`src/rtl/ivs_dma_rd_axi_mst_if.sv`:
```
// Split-command, split-data and AXI3 AR/R signal bundle for the DMA read AXI master.
// The mst modport is the block's view and the slv modport is the environment's view.
interface ivs_dma_rd_axi_mst_if #(
  parameter int DW  = 64,
  parameter int AW  = 32,
  parameter int IDW = 4
);
  logic          split_req;
  logic [AW-1:0] split_base;
  logic [3:0]    split_len;
  logic          split_ack;
  logic [DW-1:0] split_rdata;
  logic          split_valid;
  logic          split_rlast;
  logic          split_rdy;

  logic           m_arvalid;
  logic           m_arready;
  logic [AW-1:0]  m_araddr;
  logic [3:0]     m_arlen;
  logic [2:0]     m_arsize;
  logic [1:0]     m_arburst;
  logic [IDW-1:0] m_arid;
  logic           m_rvalid;
  logic           m_rready;
  logic [DW-1:0]  m_rdata;
  logic [1:0]     m_rresp;
  logic           m_rlast;

  modport mst (
    input  split_req, split_base, split_len, split_rdy,
    input  m_arready, m_rvalid, m_rdata, m_rresp, m_rlast,
    output split_ack, split_rdata, split_valid, split_rlast,
    output m_arvalid, m_araddr, m_arlen, m_arsize, m_arburst, m_arid, m_rready
  );

  modport slv (
    output split_req, split_base, split_len, split_rdy,
    output m_arready, m_rvalid, m_rdata, m_rresp, m_rlast,
    input  split_ack, split_rdata, split_valid, split_rlast,
    input  m_arvalid, m_araddr, m_arlen, m_arsize, m_arburst, m_arid, m_rready
  );
endinterface

```
`src/rtl/ivs_dma_rd_axi_mst.sv`:
```
// Turns one split command into a single AXI3 INCR read burst and returns the beats
// to the split stage through a small registered FIFO, with sticky error status.
module ivs_dma_rd_axi_mst #(
  parameter int             DW         = 64,
  parameter int             AW         = 32,
  parameter int             IDW        = 4,
  parameter logic [IDW-1:0] ARID_VAL   = '0,
  parameter int             FIFO_DEPTH = 4
) (
  input  logic                    clk,
  input  logic                    rst_n,
  input  logic                    sw_rst,
  ivs_dma_rd_axi_mst_if.mst       bus,
  output logic                    busy,
  output logic                    err_resp,
  output logic                    err_last
);
  localparam int             PW   = $clog2(FIFO_DEPTH);
  localparam int             CW   = PW + 1;
  localparam logic [CW-1:0] FULL = CW'(FIFO_DEPTH);

  typedef enum logic [1:0] {IDLE, AR_SEND, R_WAIT} state_t;

  state_t        state_q, state_d;
  logic          arvalid_q, arvalid_d;
  logic [AW-1:0] addr_q, addr_d;
  logic [3:0]    len_q, len_d;
  logic [3:0]    cnt_q, cnt_d;
  logic          rready_q, rready_d;
  logic          err_resp_q, err_resp_d;
  logic          err_last_q, err_last_d;
  logic [DW:0]   mem_q [FIFO_DEPTH];
  logic [DW:0]   mem_d [FIFO_DEPTH];
  logic [PW-1:0] wr_ptr_q, wr_ptr_d;
  logic [PW-1:0] rd_ptr_q, rd_ptr_d;
  logic [CW-1:0] occ_q, occ_d;

  logic          split_ack_c;
  logic          beat_acc;
  logic          last_flag;
  logic          push;
  logic          pop;
  logic [PW-1:0] head_ptr;

  always_comb begin
    state_d     = state_q;
    arvalid_d   = arvalid_q;
    addr_d      = addr_q;
    len_d       = len_q;
    cnt_d       = cnt_q;
    wr_ptr_d    = wr_ptr_q;
    rd_ptr_d    = rd_ptr_q;
    occ_d       = occ_q;
    mem_d       = mem_q;
    split_ack_c = 1'b0;

    // rready_q is only ever high in R_WAIT, so it alone qualifies a beat
    beat_acc  = rready_q & bus.m_rvalid;
    last_flag = (cnt_q == len_q);
    push      = beat_acc;
    pop       = (occ_q != '0) & bus.split_rdy;

    case (state_q)
      IDLE: begin
        if (bus.split_req) begin
          addr_d    = {bus.split_base[AW-1:3], 3'b000};
          len_d     = bus.split_len;
          arvalid_d = 1'b1;
          state_d   = AR_SEND;
        end
      end
      AR_SEND: begin
        if (bus.m_arready) begin
          split_ack_c = 1'b1;
          arvalid_d   = 1'b0;
          state_d     = R_WAIT;
        end
      end
      R_WAIT: begin
        if (beat_acc) begin
          if (last_flag) begin
            cnt_d   = '0;
            state_d = IDLE;
          end else begin
            cnt_d = cnt_q + 4'd1;
          end
        end
      end
      default: state_d = IDLE;
    endcase

    if (push) begin
      mem_d[wr_ptr_q] = {bus.m_rdata, last_flag};
      wr_ptr_d        = wr_ptr_q + PW'(1);
    end
    if (pop) begin
      rd_ptr_d = rd_ptr_q + PW'(1);
    end
    case ({push, pop})
      2'b10:   occ_d = occ_q + CW'(1);
      2'b01:   occ_d = occ_q - CW'(1);
      default: occ_d = occ_q;
    endcase

    // Registered from next occupancy: a freed slot reopens R one cycle after the pop
    rready_d = (state_d == R_WAIT) && (occ_d != FULL);

    err_resp_d = (err_resp_q & ~sw_rst) | (beat_acc & (bus.m_rresp != 2'b00));
    err_last_d = (err_last_q & ~sw_rst) | (beat_acc & (bus.m_rlast != last_flag));
  end

  always_ff @(posedge clk or negedge rst_n) begin
    if (!rst_n) begin
      state_q    <= IDLE;
      arvalid_q  <= 1'b0;
      addr_q     <= '0;
      len_q      <= '0;
      cnt_q      <= '0;
      rready_q   <= 1'b0;
      err_resp_q <= 1'b0;
      err_last_q <= 1'b0;
      wr_ptr_q   <= '0;
      rd_ptr_q   <= '0;
      occ_q      <= '0;
      for (int i = 0; i < FIFO_DEPTH; i++) begin
        mem_q[i] <= '0;
      end
    end else begin
      state_q    <= state_d;
      arvalid_q  <= arvalid_d;
      addr_q     <= addr_d;
      len_q      <= len_d;
      cnt_q      <= cnt_d;
      rready_q   <= rready_d;
      err_resp_q <= err_resp_d;
      err_last_q <= err_last_d;
      wr_ptr_q   <= wr_ptr_d;
      rd_ptr_q   <= rd_ptr_d;
      occ_q      <= occ_d;
      mem_q      <= mem_d;
    end
  end

  // When empty, point at the slot just popped so split_rdata holds its last value
  assign head_ptr = (occ_q == '0) ? (rd_ptr_q - PW'(1)) : rd_ptr_q;

  assign bus.split_ack   = split_ack_c;
  assign bus.split_valid = (occ_q != '0);
  assign bus.split_rdata = mem_q[head_ptr][DW:1];
  assign bus.split_rlast = (occ_q != '0) & mem_q[head_ptr][0];

  assign bus.m_arvalid = arvalid_q;
  assign bus.m_araddr  = addr_q;
  assign bus.m_arlen   = len_q;
  assign bus.m_arsize  = 3'b011;
  assign bus.m_arburst = 2'b01;
  assign bus.m_arid    = ARID_VAL;
  assign bus.m_rready  = rready_q;

  assign busy     = (state_q != IDLE) | (occ_q != '0);
  assign err_resp = err_resp_q;
  assign err_last = err_last_q;
endmodule

```
`src/flat_wrapper.sv`:
```
// flat-port wrapper written by rule: the top's interface ports become plain ports
module ivs_dma_rd_axi_mst_flat 
#(
  parameter int             DW         = 64,
  parameter int             AW         = 32,
  parameter int             IDW        = 4,
  parameter logic [IDW-1:0] ARID_VAL   = '0,
  parameter int             FIFO_DEPTH = 4
)
  (clk, rst_n, sw_rst, busy, err_resp, err_last, bus_split_req, bus_split_base, bus_split_len, bus_split_rdy, bus_m_arready, bus_m_rvalid, bus_m_rdata, bus_m_rresp, bus_m_rlast, bus_split_ack, bus_split_rdata, bus_split_valid, bus_split_rlast, bus_m_arvalid, bus_m_araddr, bus_m_arlen, bus_m_arsize, bus_m_arburst, bus_m_arid, bus_m_rready);
  ivs_dma_rd_axi_mst_if #(.DW(DW), .AW(AW), .IDW(IDW)) bus_i ();
  input  logic clk;
  input  logic rst_n;
  input  logic sw_rst;
  output logic busy;
  output logic err_resp;
  output logic err_last;
  input wire logic [$bits(bus_i.split_req)-1:0] bus_split_req;
  input wire logic [$bits(bus_i.split_base)-1:0] bus_split_base;
  input wire logic [$bits(bus_i.split_len)-1:0] bus_split_len;
  input wire logic [$bits(bus_i.split_rdy)-1:0] bus_split_rdy;
  input wire logic [$bits(bus_i.m_arready)-1:0] bus_m_arready;
  input wire logic [$bits(bus_i.m_rvalid)-1:0] bus_m_rvalid;
  input wire logic [$bits(bus_i.m_rdata)-1:0] bus_m_rdata;
  input wire logic [$bits(bus_i.m_rresp)-1:0] bus_m_rresp;
  input wire logic [$bits(bus_i.m_rlast)-1:0] bus_m_rlast;
  output wire logic [$bits(bus_i.split_ack)-1:0] bus_split_ack;
  output wire logic [$bits(bus_i.split_rdata)-1:0] bus_split_rdata;
  output wire logic [$bits(bus_i.split_valid)-1:0] bus_split_valid;
  output wire logic [$bits(bus_i.split_rlast)-1:0] bus_split_rlast;
  output wire logic [$bits(bus_i.m_arvalid)-1:0] bus_m_arvalid;
  output wire logic [$bits(bus_i.m_araddr)-1:0] bus_m_araddr;
  output wire logic [$bits(bus_i.m_arlen)-1:0] bus_m_arlen;
  output wire logic [$bits(bus_i.m_arsize)-1:0] bus_m_arsize;
  output wire logic [$bits(bus_i.m_arburst)-1:0] bus_m_arburst;
  output wire logic [$bits(bus_i.m_arid)-1:0] bus_m_arid;
  output wire logic [$bits(bus_i.m_rready)-1:0] bus_m_rready;
  assign bus_i.split_req = bus_split_req;
  assign bus_i.split_base = bus_split_base;
  assign bus_i.split_len = bus_split_len;
  assign bus_i.split_rdy = bus_split_rdy;
  assign bus_i.m_arready = bus_m_arready;
  assign bus_i.m_rvalid = bus_m_rvalid;
  assign bus_i.m_rdata = bus_m_rdata;
  assign bus_i.m_rresp = bus_m_rresp;
  assign bus_i.m_rlast = bus_m_rlast;
  assign bus_split_ack = bus_i.split_ack;
  assign bus_split_rdata = bus_i.split_rdata;
  assign bus_split_valid = bus_i.split_valid;
  assign bus_split_rlast = bus_i.split_rlast;
  assign bus_m_arvalid = bus_i.m_arvalid;
  assign bus_m_araddr = bus_i.m_araddr;
  assign bus_m_arlen = bus_i.m_arlen;
  assign bus_m_arsize = bus_i.m_arsize;
  assign bus_m_arburst = bus_i.m_arburst;
  assign bus_m_arid = bus_i.m_arid;
  assign bus_m_rready = bus_i.m_rready;
  ivs_dma_rd_axi_mst #(.DW(DW), .AW(AW), .IDW(IDW), .ARID_VAL(ARID_VAL), .FIFO_DEPTH(FIFO_DEPTH)) u_core (.clk(clk), .rst_n(rst_n), .sw_rst(sw_rst), .bus(bus_i), .busy(busy), .err_resp(err_resp), .err_last(err_last));
endmodule
```
`config.mk`:
```
export PLATFORM = ihp-sg13g2
export DESIGN_NAME = ivs_dma_rd_axi_mst_flat
export DESIGN_NICKNAME = d
export VERILOG_FILES = /design/src/rtl/ivs_dma_rd_axi_mst_if.sv /design/src/rtl/ivs_dma_rd_axi_mst.sv /design/src/flat_wrapper.sv
export SDC_FILE = /design/constraint.sdc
export NUM_CORES = 1
export LEC_CHECK = 0
export ABC_AREA = 0
export BUFFER_PORTS_ARGS = -buffer_cell sg13g2_buf_2
export CORE_ASPECT_RATIO = 0.8
export CORE_MARGIN = 25
export CORE_UTILIZATION = 59
export CTS_BUF_LIST = sg13g2_buf_2
export CTS_CLUSTER_DIAMETER = 80
export DETAILED_ROUTE_END_ITERATION = 7
export PLACE_DENSITY = 0.94
export SYNTH_ARGS = -nofsm -noshare
export SYNTH_HDL_FRONTEND = slang
export SYNTH_SLANG_ARGS = --single-unit
```
`constraint.sdc`:
```
create_clock -name clk -period 1.5 [get_ports clk]
set_clock_uncertainty 0.05 [all_clocks]
set_input_delay 0.075 -clock clk [delete_from_list [all_inputs] [get_ports clk]]
set_output_delay 0.075 -clock clk [all_outputs]
set_load 0.05 [all_outputs]
```
==> run_results.csv, run 1 <==
group,metric,value,unit
outcome,status,"finished, violations left",
outcome,violations,"negative setup slack",
floorplanning,core_area,48680,sq um
critical_path,r2r_start,"u_core.wr_ptr_q[0]",
power_and_ir_drop,p_switching,14.52,mW
final_layout,area_growth,22.11,%
drt,drtPass1Iterations,5,
floorplanning,dieArea,74100,sq um
global_route,grt_pass1_vias,13540,
power_and_ir_drop,power_frac_seq,44.9,%
synth,netlist_area,29070,sq um
power_and_ir_drop,p_per_area,1147,nW/um^2
flow_run,maxCapViolCount,0,
final_layout,drive_gt1_share,22.69,%
critical_path,cp.required,1.37,ns
final_layout,post-route-util,72.91,%
drt,via_count,13480,
power_and_ir_drop,p_sw_share,35.68,%
power_and_ir_drop,ir_worst_vdd,14.53,mV
timing,worst_slew_pin_slew,0.3092,ns
drt,wl_metal3,29140,microns
synth,synth_flop_cell,"dfrbpq_1",
synth,yosysUniqueCellTypes,32,
final_layout,fillers,1762,
clocking,cts_tree,"built",
floorplanning,io_pins,227,
floorplanning,rows,52,
critical_path,worstPathArrival,1.76,ns
clocking,ctsLongestPathBuffers,3,
drt,totalWireLength,69450,microns
critical_path,crit_path_start_kind,"flip-flop",
global_route,antenna_found_initial,1,
clocking,h-tree-depth,3,
synth,synth_seq_cells,310,
critical_path,cp_top_family,"buffers and inverters",
hold_path,holdCritStartpoint,"bus_split_base[25]",
placement,dp.cells,1649,
timing,setup_viol,64,
timing,rsz0062_at_grt,"yes",
synth,synth_cells,1284,
critical_path,endpoint_kind,"output port",
final_layout,final_cell_count_no_fill,1820,
synth,synth_seq_area_share,52.24,%
timing,tns,-20.27,ns
placement,dpl.hpwl,48710,microns
critical_path,slowest_delay,0.21,ns
critical_path,worstPathCellList,"nor3_2, buf_8, inv_8, buf_8, buf_8, buf_2, a221oi_1, o21ai_1, buf_4",
drt,initialDrtViolationCount,1247,
floorplanning,fp.dieW,298.2,microns
critical_path,startpoint,"u_core.occ_q[1]",
final_layout,fin_nets,1930,
timing,maxSlewHeadroom,87.67,%
power_and_ir_drop,p_leak,1178,nW
drt,drc,0,
timing,timing.final.ws_setup,-0.3852,ns
hold_path,hold_class,"input port to flip-flop",
placement,port_buffers,211,
synth,synth_warnings,1,
synth,syn-mean-instance-area,22.64,sq um
global_route,grt_pass1_wl,103100,microns
clocking,path_clk_slew,0.09,ns
power_and_ir_drop,clkPwrFrac,6.0,%
timing,finalMaxSlewViolations,0,
drt,antenna_left,0,
timing,fin_crit_sh,125.7,%
timing,fmax,530.5,MHz
drt,wl_metal2,35700,microns
critical_path,crit_path_frequent_cell,"buf_8",
drt,wire_per_inst,38.16,microns
power_and_ir_drop,combPwrFrac,49.1,%
clocking,insertion_delay,0.45,ns
clocking,cts_buffers,48,
timing,min_period,1.885,ns
critical_path,worst-setup-path-type,"flip-flop to output port",
critical_path,crit_buf_inv,6,
critical_path,crit_fanout,8,
floorplanning,start_util,59.71,%
drt,wl_metal4,4612,microns
timing,drv_fanout,0,
floorplanning,nWellTaps,0,
timing,hold_viol,0,
global_route,grt_usage,11.77,%
drt,via_per_inst,7.404,
clocking,cts_num_sinks,310,
power_and_ir_drop,p_int,26.18,mW
global_route,grt_max_degree,9,
global_route,grt_overflow,0,
placement,place_congestion,0.5696,
final_layout,antenna_cells,0,
critical_path,slowest_stage,"dfrbpq_2",
clocking,root_buffer,"buf_2",
floorplanning,die_h,248.5,microns
## area by class of cell
class,count,area [sq um],share of cell area [%]
clock buffers,49,444.5,1.252
clock inverters,1,7.258,0.02045
inverters,13,83.46,0.2351
multi-input cells,819,11930,33.60
flip-flops and latches,310,15190,42.81
tie cells,12,87.09,0.2454
repair buffers,616,7753,21.84
## stage by stage
step | setup WS, ns | area [sq um] | power (mW) | hold slack, ns
6_report | -0.3852 | 35500 | 40.71 | 0.1434
5_1_grt | -0.5546 | 35500 | 42.28 | 0.08302
4_1_cts | -0.3606 | 34930 | 39.38 | 0.1071
3_5_place_dp | 0.03679 | 31920 | 35.56 | 0.1915
3_3_place_gp | 0.09708 | 31920 | 34.69 | 0.1846
2_1_floorplan | 0.1395 | 29140 | 30.31 | 0.1068
## tightest hold or removal path: cells and delay by family
family                 cells  cell delay, ns
buffers and inverters      2            0.42
multiplexers               1            0.09
## metal layers
layer / track usage [%] / share of wire (%) / vias to the layer above
Metal2: 30.39 / 51 / 6554
Metal3: 17.54 / 42 / 759
Metal4: 0.5992 / 6.6 / 2
Metal5: 0 / 0.0043 / -
Metal1: - / - / 6161
## synthesized netlist by cell type, types with 2 or more instances
master	n	area, sq um
buf_4	12	174.2
nand4_1	3	32.66
inv_1	12	65.32
a221oi_1	129	1872
o21ai_1	140	1270
nand3_1	4	36.29
nand2_1	10	72.58
buf_16	6	272.2
a21oi_1	5	45.36
xor2_1	3	43.55
and3_1	128	1626
nand3b_1	2	25.40
buf_8	28	660.4
nor3_2	3	48.99
and2_1	3	27.22
buf_1	50	362.9
nor2_1	9	65.32
nor3_1	2	18.14
nor4_1	3	32.66
mux2_1	353	6405
dfrbpq_1	310	15190
buf_2	44	399.2
xnor2_1	10	145.2
nand2b_1	7	63.50
## sequential cells by signal, summed over array words and instances, names as in the netlist
name / count
u_core.mem_q: 260
u_core.bus.m_araddr: 29
u_core.bus.m_arlen: 4
u_core.cnt_q: 4
u_core.occ_q: 3
u_core.rd_ptr_q: 2
u_core.state_q: 2
u_core.wr_ptr_q: 2
u_core.bus.m_arvalid: 1
u_core.bus.m_rready: 1
u_core.err_last: 1
u_core.err_resp: 1
## power groups by stage
stage | combinational, mW | clock (mW) | sequential (mW)
5_1_grt | 21.1 | 2.71 | 18.5
6_report | 20.0 | 2.46 | 18.3
3_5_place_dp | 17.2 | 0 | 18.4
4_1_cts | 18.9 | 2.39 | 18.1
3_3_place_gp | 16.5 | 0 | 18.2
2_1_floorplan | 11.8 | 0 | 18.5
## layout by cell type (no fill, tap or decap), types with 4 or more instances in the layout
cell type / count
dfrbpq_2: 4
mux2_1: 353
dlygate4sd3_1: 108
o21ai_1: 140
buf_1: 157
dfrbpq_1: 306
a21oi_1: 5
a221oi_1: 129
nand3_1: 4
buf_4: 78
nor2_1: 8
nand2_1: 8
xnor2_1: 10
buf_2: 253
inv_1: 12
nand2b_1: 7
and3_1: 128
buf_8: 58
buf_16: 11
tielo: 9
## path summary, 6_finish.rpt
path                       slack [ns]  cells after the start                 endpoint
max                             -0.39                      9      bus_split_rdata[56]
min                              0.14                      3  u_core.bus.m_araddr[25]
max reg2reg                      0.10                      5        u_core.mem_q[164]
min reg2reg                      0.27                      2          u_core.mem_q[0]
max in group asynchronous        0.57                      5        u_core.mem_q[166]
min in group asynchronous        0.25                      2        u_core.mem_q[246]
## cell families (layout without fill, tap and decap cells)
family / Yosys count / after routing / synth area share, %
multiplexers: 354 / 354 / 22.16
flip-flops: 310 / 310 / 52.24
AO/OA/AOI/OAI: 275 / 275 / 11.01
AND/OR/NAND/NOR: 177 / 177 / 7.166
buffers and inverters: 153 / 679 / 6.716
XOR/XNOR: 13 / 13 / 0.6491
other: 2 / 12 / 0.04993
## repair_timing
item	in CTS	in global routing
hold buffers	108	0
endpoints found under the hold margin	306	0
setup endpoints to repair	67	67
pin swaps	36	50
gates resized for setup	136	55
setup buffers	7	8
No activity file was read; power rests on OpenSTA's default activity.
==> inputs of run 2 (changes only) <==
SETUP_SLACK_MARGIN = 0.02   (was default)
==> run_results.csv, run 2 (same netlist as run 1, synthesis figures left out) <==
group,metric,value,unit
timing,min_period,1.882,ns
global_route,gr-usage-metal3,17.61,%
outcome,status,"finished, violations left",
drt,wire_per_inst,37.98,microns
critical_path,endpoint_kind,"output port",
placement,dpl.hpwl,48710,microns
power_and_ir_drop,power,40.57,mW
final_layout,drive_gt1_share,22.50,%
power_and_ir_drop,p_per_area,1146,nW/um^2
timing,maxSlewHeadroom,88.22,%
floorplanning,start_util,59.71,%
power_and_ir_drop,p_leak,1177,nW
floorplanning,fp.dieW,298.2,microns
placement,dp.cells,1649,
global_route,grt_max_degree,9,
critical_path,crit_fanout,7,
floorplanning,dieArea,74100,sq um
clocking,cts_buffers,48,
drt,antenna_left,0,
clocking,cts_tree,"built",
power_and_ir_drop,ir_worst_vdd,15.53,mV
placement,place_congestion,0.5696,
critical_path,crit_path_start_kind,"flip-flop",
timing,worst_slew_pin_slew,0.2955,ns
outcome,violations,"negative setup slack",
timing,fmax,531.3,MHz
clocking,root_buffer,"buf_2",
timing,finalMaxSlewViolations,0,
floorplanning,rows,52,
clocking,insertion_delay,0.46,ns
drt,totalWireLength,69200,microns
final_layout,design_area,35410,sq um
final_layout,area_growth,21.83,%
global_route,grt_pass1_vias,13550,
drt,drc,0,
timing,setup_viol,65,
floorplanning,nWellTaps,0,
floorplanning,io_pins,227,
critical_path,worstPathArrival,1.76,ns
hold_path,hold_class,"input port to flip-flop",
timing,fin_crit_sh,125.5,%
placement,dp_slack,0.03679,ns
critical_path,cp.required,1.37,ns
final_layout,largest_reg_flops,260,
timing,timing.final.ws_setup,-0.3821,ns
global_route,grt_pass1_wl,103300,microns
final_layout,top_register,"u_core.mem_q",
final_layout,antenna_cells,0,
timing,hold_viol,0,
drt,drtPass1Iterations,5,
timing,tns,-20.08,ns
flow_run,maxCapViolCount,0,
placement,port_buffers,211,
final_layout,post-route-util,72.74,%
floorplanning,die_h,248.5,microns
final_layout,fin_nets,1932,
clocking,path_clk_slew,0.10,ns
drt,via_count,13400,
drt,via_per_inst,7.356,
global_route,top_usage_layer,"Metal2",
timing,rsz0062_at_grt,"yes",
final_layout,final_common_cell,"mux2_1",
clocking,ctsLongestPathBuffers,3,
global_route,use_metal2,30.44,%
global_route,grt_overflow,0,
timing,hold_slack,0.1333,ns
timing,drv_fanout,0,
clocking,h-tree-depth,3,
global_route,use_metal4,0.5643,%
placement,dpl_cell_area,31920,sq um
clocking,cts_num_sinks,310,
floorplanning,core_area,48680,sq um
drt,initialDrtViolationCount,1186,
critical_path,worst-setup-path-type,"flip-flop to output port",
global_route,grt_usage,11.79,%
final_layout,final_cell_count_no_fill,1822,
final_layout,final_cell_mix,"353 x mux2_1, 308 x dfrbpq_1, 257 x buf_2",
global_route,antenna_found_initial,1,
==> run 2: cell count changes in the layout (fill, tap and decap cells not counted) <==
cell and delta:
buf_8 -4, nand2_1 +1, nand2_2 -1, buf_16 -1
dfrbpq_1 +2, dfrbpq_2 -2, buf_1 +2, buf_4 +1
buf_2 +4
==> run 2: routing by layer <==
layer   part of all wire (%)  routed length (microns)
Metal5                 0.025                       17
Metal4                   5.7                     3966
Metal2                    52                    35920
Metal3                    42                    29290
==> run 2: layout make-up <==
class	count	area, sq um
sequential	310	15190
clock inverter	1	7.258
inverter	13	83.46
tie	12	87.09
timing repair buffer	618	7679
multi-input combinational	819	11920
fill	1779	13270
clock buffer	49	444.5
==> run 2: timing repair <==
action                                  in CTS  in global routing
hold endpoints to repair                   306                  0
pin swaps                                   36                 46
endpoints found under the setup margin      67                 67
setup buffers                                7                 10
hold buffers                               108                  0
gates resized for setup                    139                 40
==> run 2: worst paths after layout <==
check / startpoint / end / slack (ns) / depth (start not counted)
setup / recovery: u_core.occ_q[1] / bus_split_rdata[43] / -0.38 / 10
hold / removal: bus_split_base[23] / u_core.bus.m_araddr[23] / 0.13 / 3
setup reg to reg: u_core.state_q[0] / u_core.bus.m_araddr[7] / 0.08 / 4
hold reg to reg: u_core.mem_q[0] / u_core.mem_q[0] / 0.26 / 2
max in group asynchronous: rst_n / u_core.mem_q[166] / 0.57 / 5
min in group asynchronous: rst_n / u_core.mem_q[246] / 0.23 / 2
==> run 2: power by group <==
part           switching, mW  internal, mW
Clock                   1.81         0.659
Combinational           10.9          8.98
Sequential              1.82          16.4
==> run 2: worst max-delay path, stage by stage (launching register included) <==
cell and delay (ns):
dfrbpq_1 0.21, nor3_2 0.12, buf_8 0.12, inv_8 0.02, nor2_2 0.09, buf_8 0.12
buf_1 0.09, buf_8 0.08, a221oi_1 0.07, o21ai_1 0.18, buf_4 0.18
==> inputs of run 3 (changes only) <==
CORE_MARGIN = default   (was 25)
REMOVE_ABC_BUFFERS = 1   (was default)
SLEW_MARGIN = 20   (was default)
==> run_results.csv, run 3 (same netlist as run 1, synthesis figures left out) <==
group,metric,value,unit
critical_path,endpoint_kind,"output port",
clocking,cts_buffers,48,
drt,wire_per_inst,37.65,microns
timing,fmax,526.7,MHz
final_layout,area_growth,22.27,%
drt,wl_metal4,5383,microns
power_and_ir_drop,p_int,26.25,mW
floorplanning,nWellTaps,0,
global_route,grt_pass1_wl,102500,microns
global_route,grt_usage,13.04,%
timing,worst_slew_pin_slew,0.3048,ns
final_layout,antenna_cells,0,
final_layout,drive_gt1_share,22.41,%
global_route,grt_max_degree,9,
placement,place_congestion,0.5972,
outcome,status,"finished, violations left",
power_and_ir_drop,p_sw_share,35.52,%
critical_path,slowest_stage,"dfrbpq_1",
timing,timing.final.ws_setup,-0.3986,ns
drt,antenna_left,0,
clocking,ctsLongestPathBuffers,3,
placement,port_buffers,211,
final_layout,final_common_cell,"mux2_1",
placement,dpl.hpwl,46560,microns
clocking,path_clk_slew,0.09,ns
clocking,cts_num_sinks,310,
timing,rsz0062_at_grt,"yes",
floorplanning,start_util,59.71,%
drt,drtPass1Iterations,5,
floorplanning,dieArea,66130,sq um
critical_path,crit_path_frequent_cell,"buf_8",
power_and_ir_drop,ir_worst_vdd,21.88,mV
floorplanning,rows,52,
drt,via_per_inst,7.391,
power_and_ir_drop,combPwrFrac,49.1,%
final_layout,largest_reg_flops,260,
power_and_ir_drop,power_frac_seq,44.9,%
timing,min_period,1.899,ns
critical_path,crit_buf_inv,7,
power_and_ir_drop,p_leak,1176,nW
flow_run,maxCapViolCount,0,
critical_path,crit_fanout,7,
timing,finalMaxSlewViolations,0,
floorplanning,die_h,233.5,microns
global_route,grt_overflow,0,
timing,hold_viol,0,
drt,drc,0,
hold_path,hold_class,"input port to flip-flop",
power_and_ir_drop,power,40.71,mW
floorplanning,core_area,48680,sq um
clocking,h-tree-depth,3,
floorplanning,fp.dieW,283.2,microns
clocking,insertion_delay,0.46,ns
power_and_ir_drop,p_per_area,1145,nW/um^2
final_layout,fillers,1759,
critical_path,worstPathArrival,1.77,ns
final_layout,top_register,"u_core.mem_q",
global_route,grt_pass1_vias,13670,
critical_path,cp.required,1.37,ns
drt,wl_metal3,29480,microns
outcome,violations,"negative setup slack",
clocking,cts_tree,"built",
critical_path,crit_path_start_kind,"flip-flop",
final_layout,final_cell_mix,"353 x mux2_1, 309 x dfrbpq_1, 252 x buf_2",
timing,fin_crit_sh,126.6,%
power_and_ir_drop,clkPwrFrac,6.0,%
critical_path,slowest_delay,0.21,ns
drt,wl_metal2,33810,microns
drt,initialDrtViolationCount,1366,
final_layout,fin_nets,1935,
timing,hold_slack,0.1350,ns
global_route,antenna_found_initial,0,
timing,maxSlewHeadroom,87.84,%
placement,dp_slack,0.04724,ns
drt,via_count,13490,
clocking,root_buffer,"buf_2",
floorplanning,io_pins,227,
critical_path,cp_top_family,"buffers and inverters",
timing,drv_fanout,0,
critical_path,worst-setup-path-type,"flip-flop to output port",
drt,totalWireLength,68710,microns
power_and_ir_drop,p_switching,14.46,mW
critical_path,worstPathCellList,"nor3_2, buf_8, buf_2, buf_8, buf_16, buf_8, buf_1, and3_1, o21ai_1, o21ai_1, buf_4",
timing,setup_viol,65,
-- run 3: changes by cell type in the layout (fill, tap and decap cells not counted), sizes merged --
| cell | previous run | this run |
|---|---|---|
| buf | 559 | 563 |
| dlygate4sd3 | 108 | 107 |
-- run 3: cell type report --
cell class / count / area [sq um] / area share, %
sequential: 310 / 15190 / 42.73
inverter: 13 / 83.46 / 0.2348
tie: 12 / 87.09 / 0.2450
multi-input combinational: 819 / 11920 / 33.55
clock inverter: 1 / 7.258 / 0.02042
clock buffer: 49 / 444.5 / 1.251
timing repair buffer: 621 / 7807 / 21.97
-- run 3: routing by layer --
layer / GRT usage, % / vias up / part of all wire [%]
Metal2: 32.69 / 6431 / 49
Metal3: 19.86 / 877 / 43
Metal5: 0 / - / 0.055
Metal1: - / 6172 / -
Metal4: 1.095 / 8 / 7.8
-- run 3: path summary, 6_finish.rpt --
check	startpoint	to	slack, ns	cells after the start
min in group asynchronous	rst_n	u_core.bus.m_araddr[30]	0.28	2
min	bus_split_base[14]	u_core.bus.m_araddr[14]	0.14	3
max in group asynchronous	rst_n	u_core.mem_q[190]	0.52	5
max reg2reg	u_core.state_q[0]	u_core.bus.m_araddr[29]	0.10	4
max	u_core.occ_q[0]	bus_split_rdata[35]	-0.40	11
min reg2reg	u_core.mem_q[0]	u_core.mem_q[0]	0.26	2
-- run 3: power groups by stage --
stage,Combinational (mW),Clock [mW],Sequential (mW)
final,20.0,2.45,18.3
after global routing,21.0,2.69,18.5
after CTS,18.7,2.39,18.1
after detailed placement,16.8,0,18.4
after global placement,16.3,0,18.2
after floorplan,10.6,0,18.9
-- run 3: worst register-to-register path: cells and delay by family (launching register included) --
kind                   cells  stage delay (ns)
DFF                        1             0.24
buffers and inverters      1             0.40
muxes                      1             0.21
and+or+nand+nor            2             0.40
-- run 3: metrics by stage --
step | cells | util, % | instance area, sq um | TNS [ns]
after floorplan | 1154 | - | 27270 | -656.39
after global placement | 1644 | 65.22 | 31750 | 0
after detailed placement | 1644 | 65.22 | 31750 | 0
after CTS | 1820 | 71.83 | 34970 | -21.97
after global routing | 1825 | 73.01 | 35540 | -32.16
final | 1825 | 73.01 | 35540 | -20.76
-- run 3: timing repair --
action / 4_1_cts / 5_1_grt
setup buffers: 19 / 19
gates resized for setup: 150 / 59
hold buffers: 107 / 0
pin swaps: 32 / 55
hold endpoints to repair: 308 / 0
endpoints found under the setup margin: 66 / 68
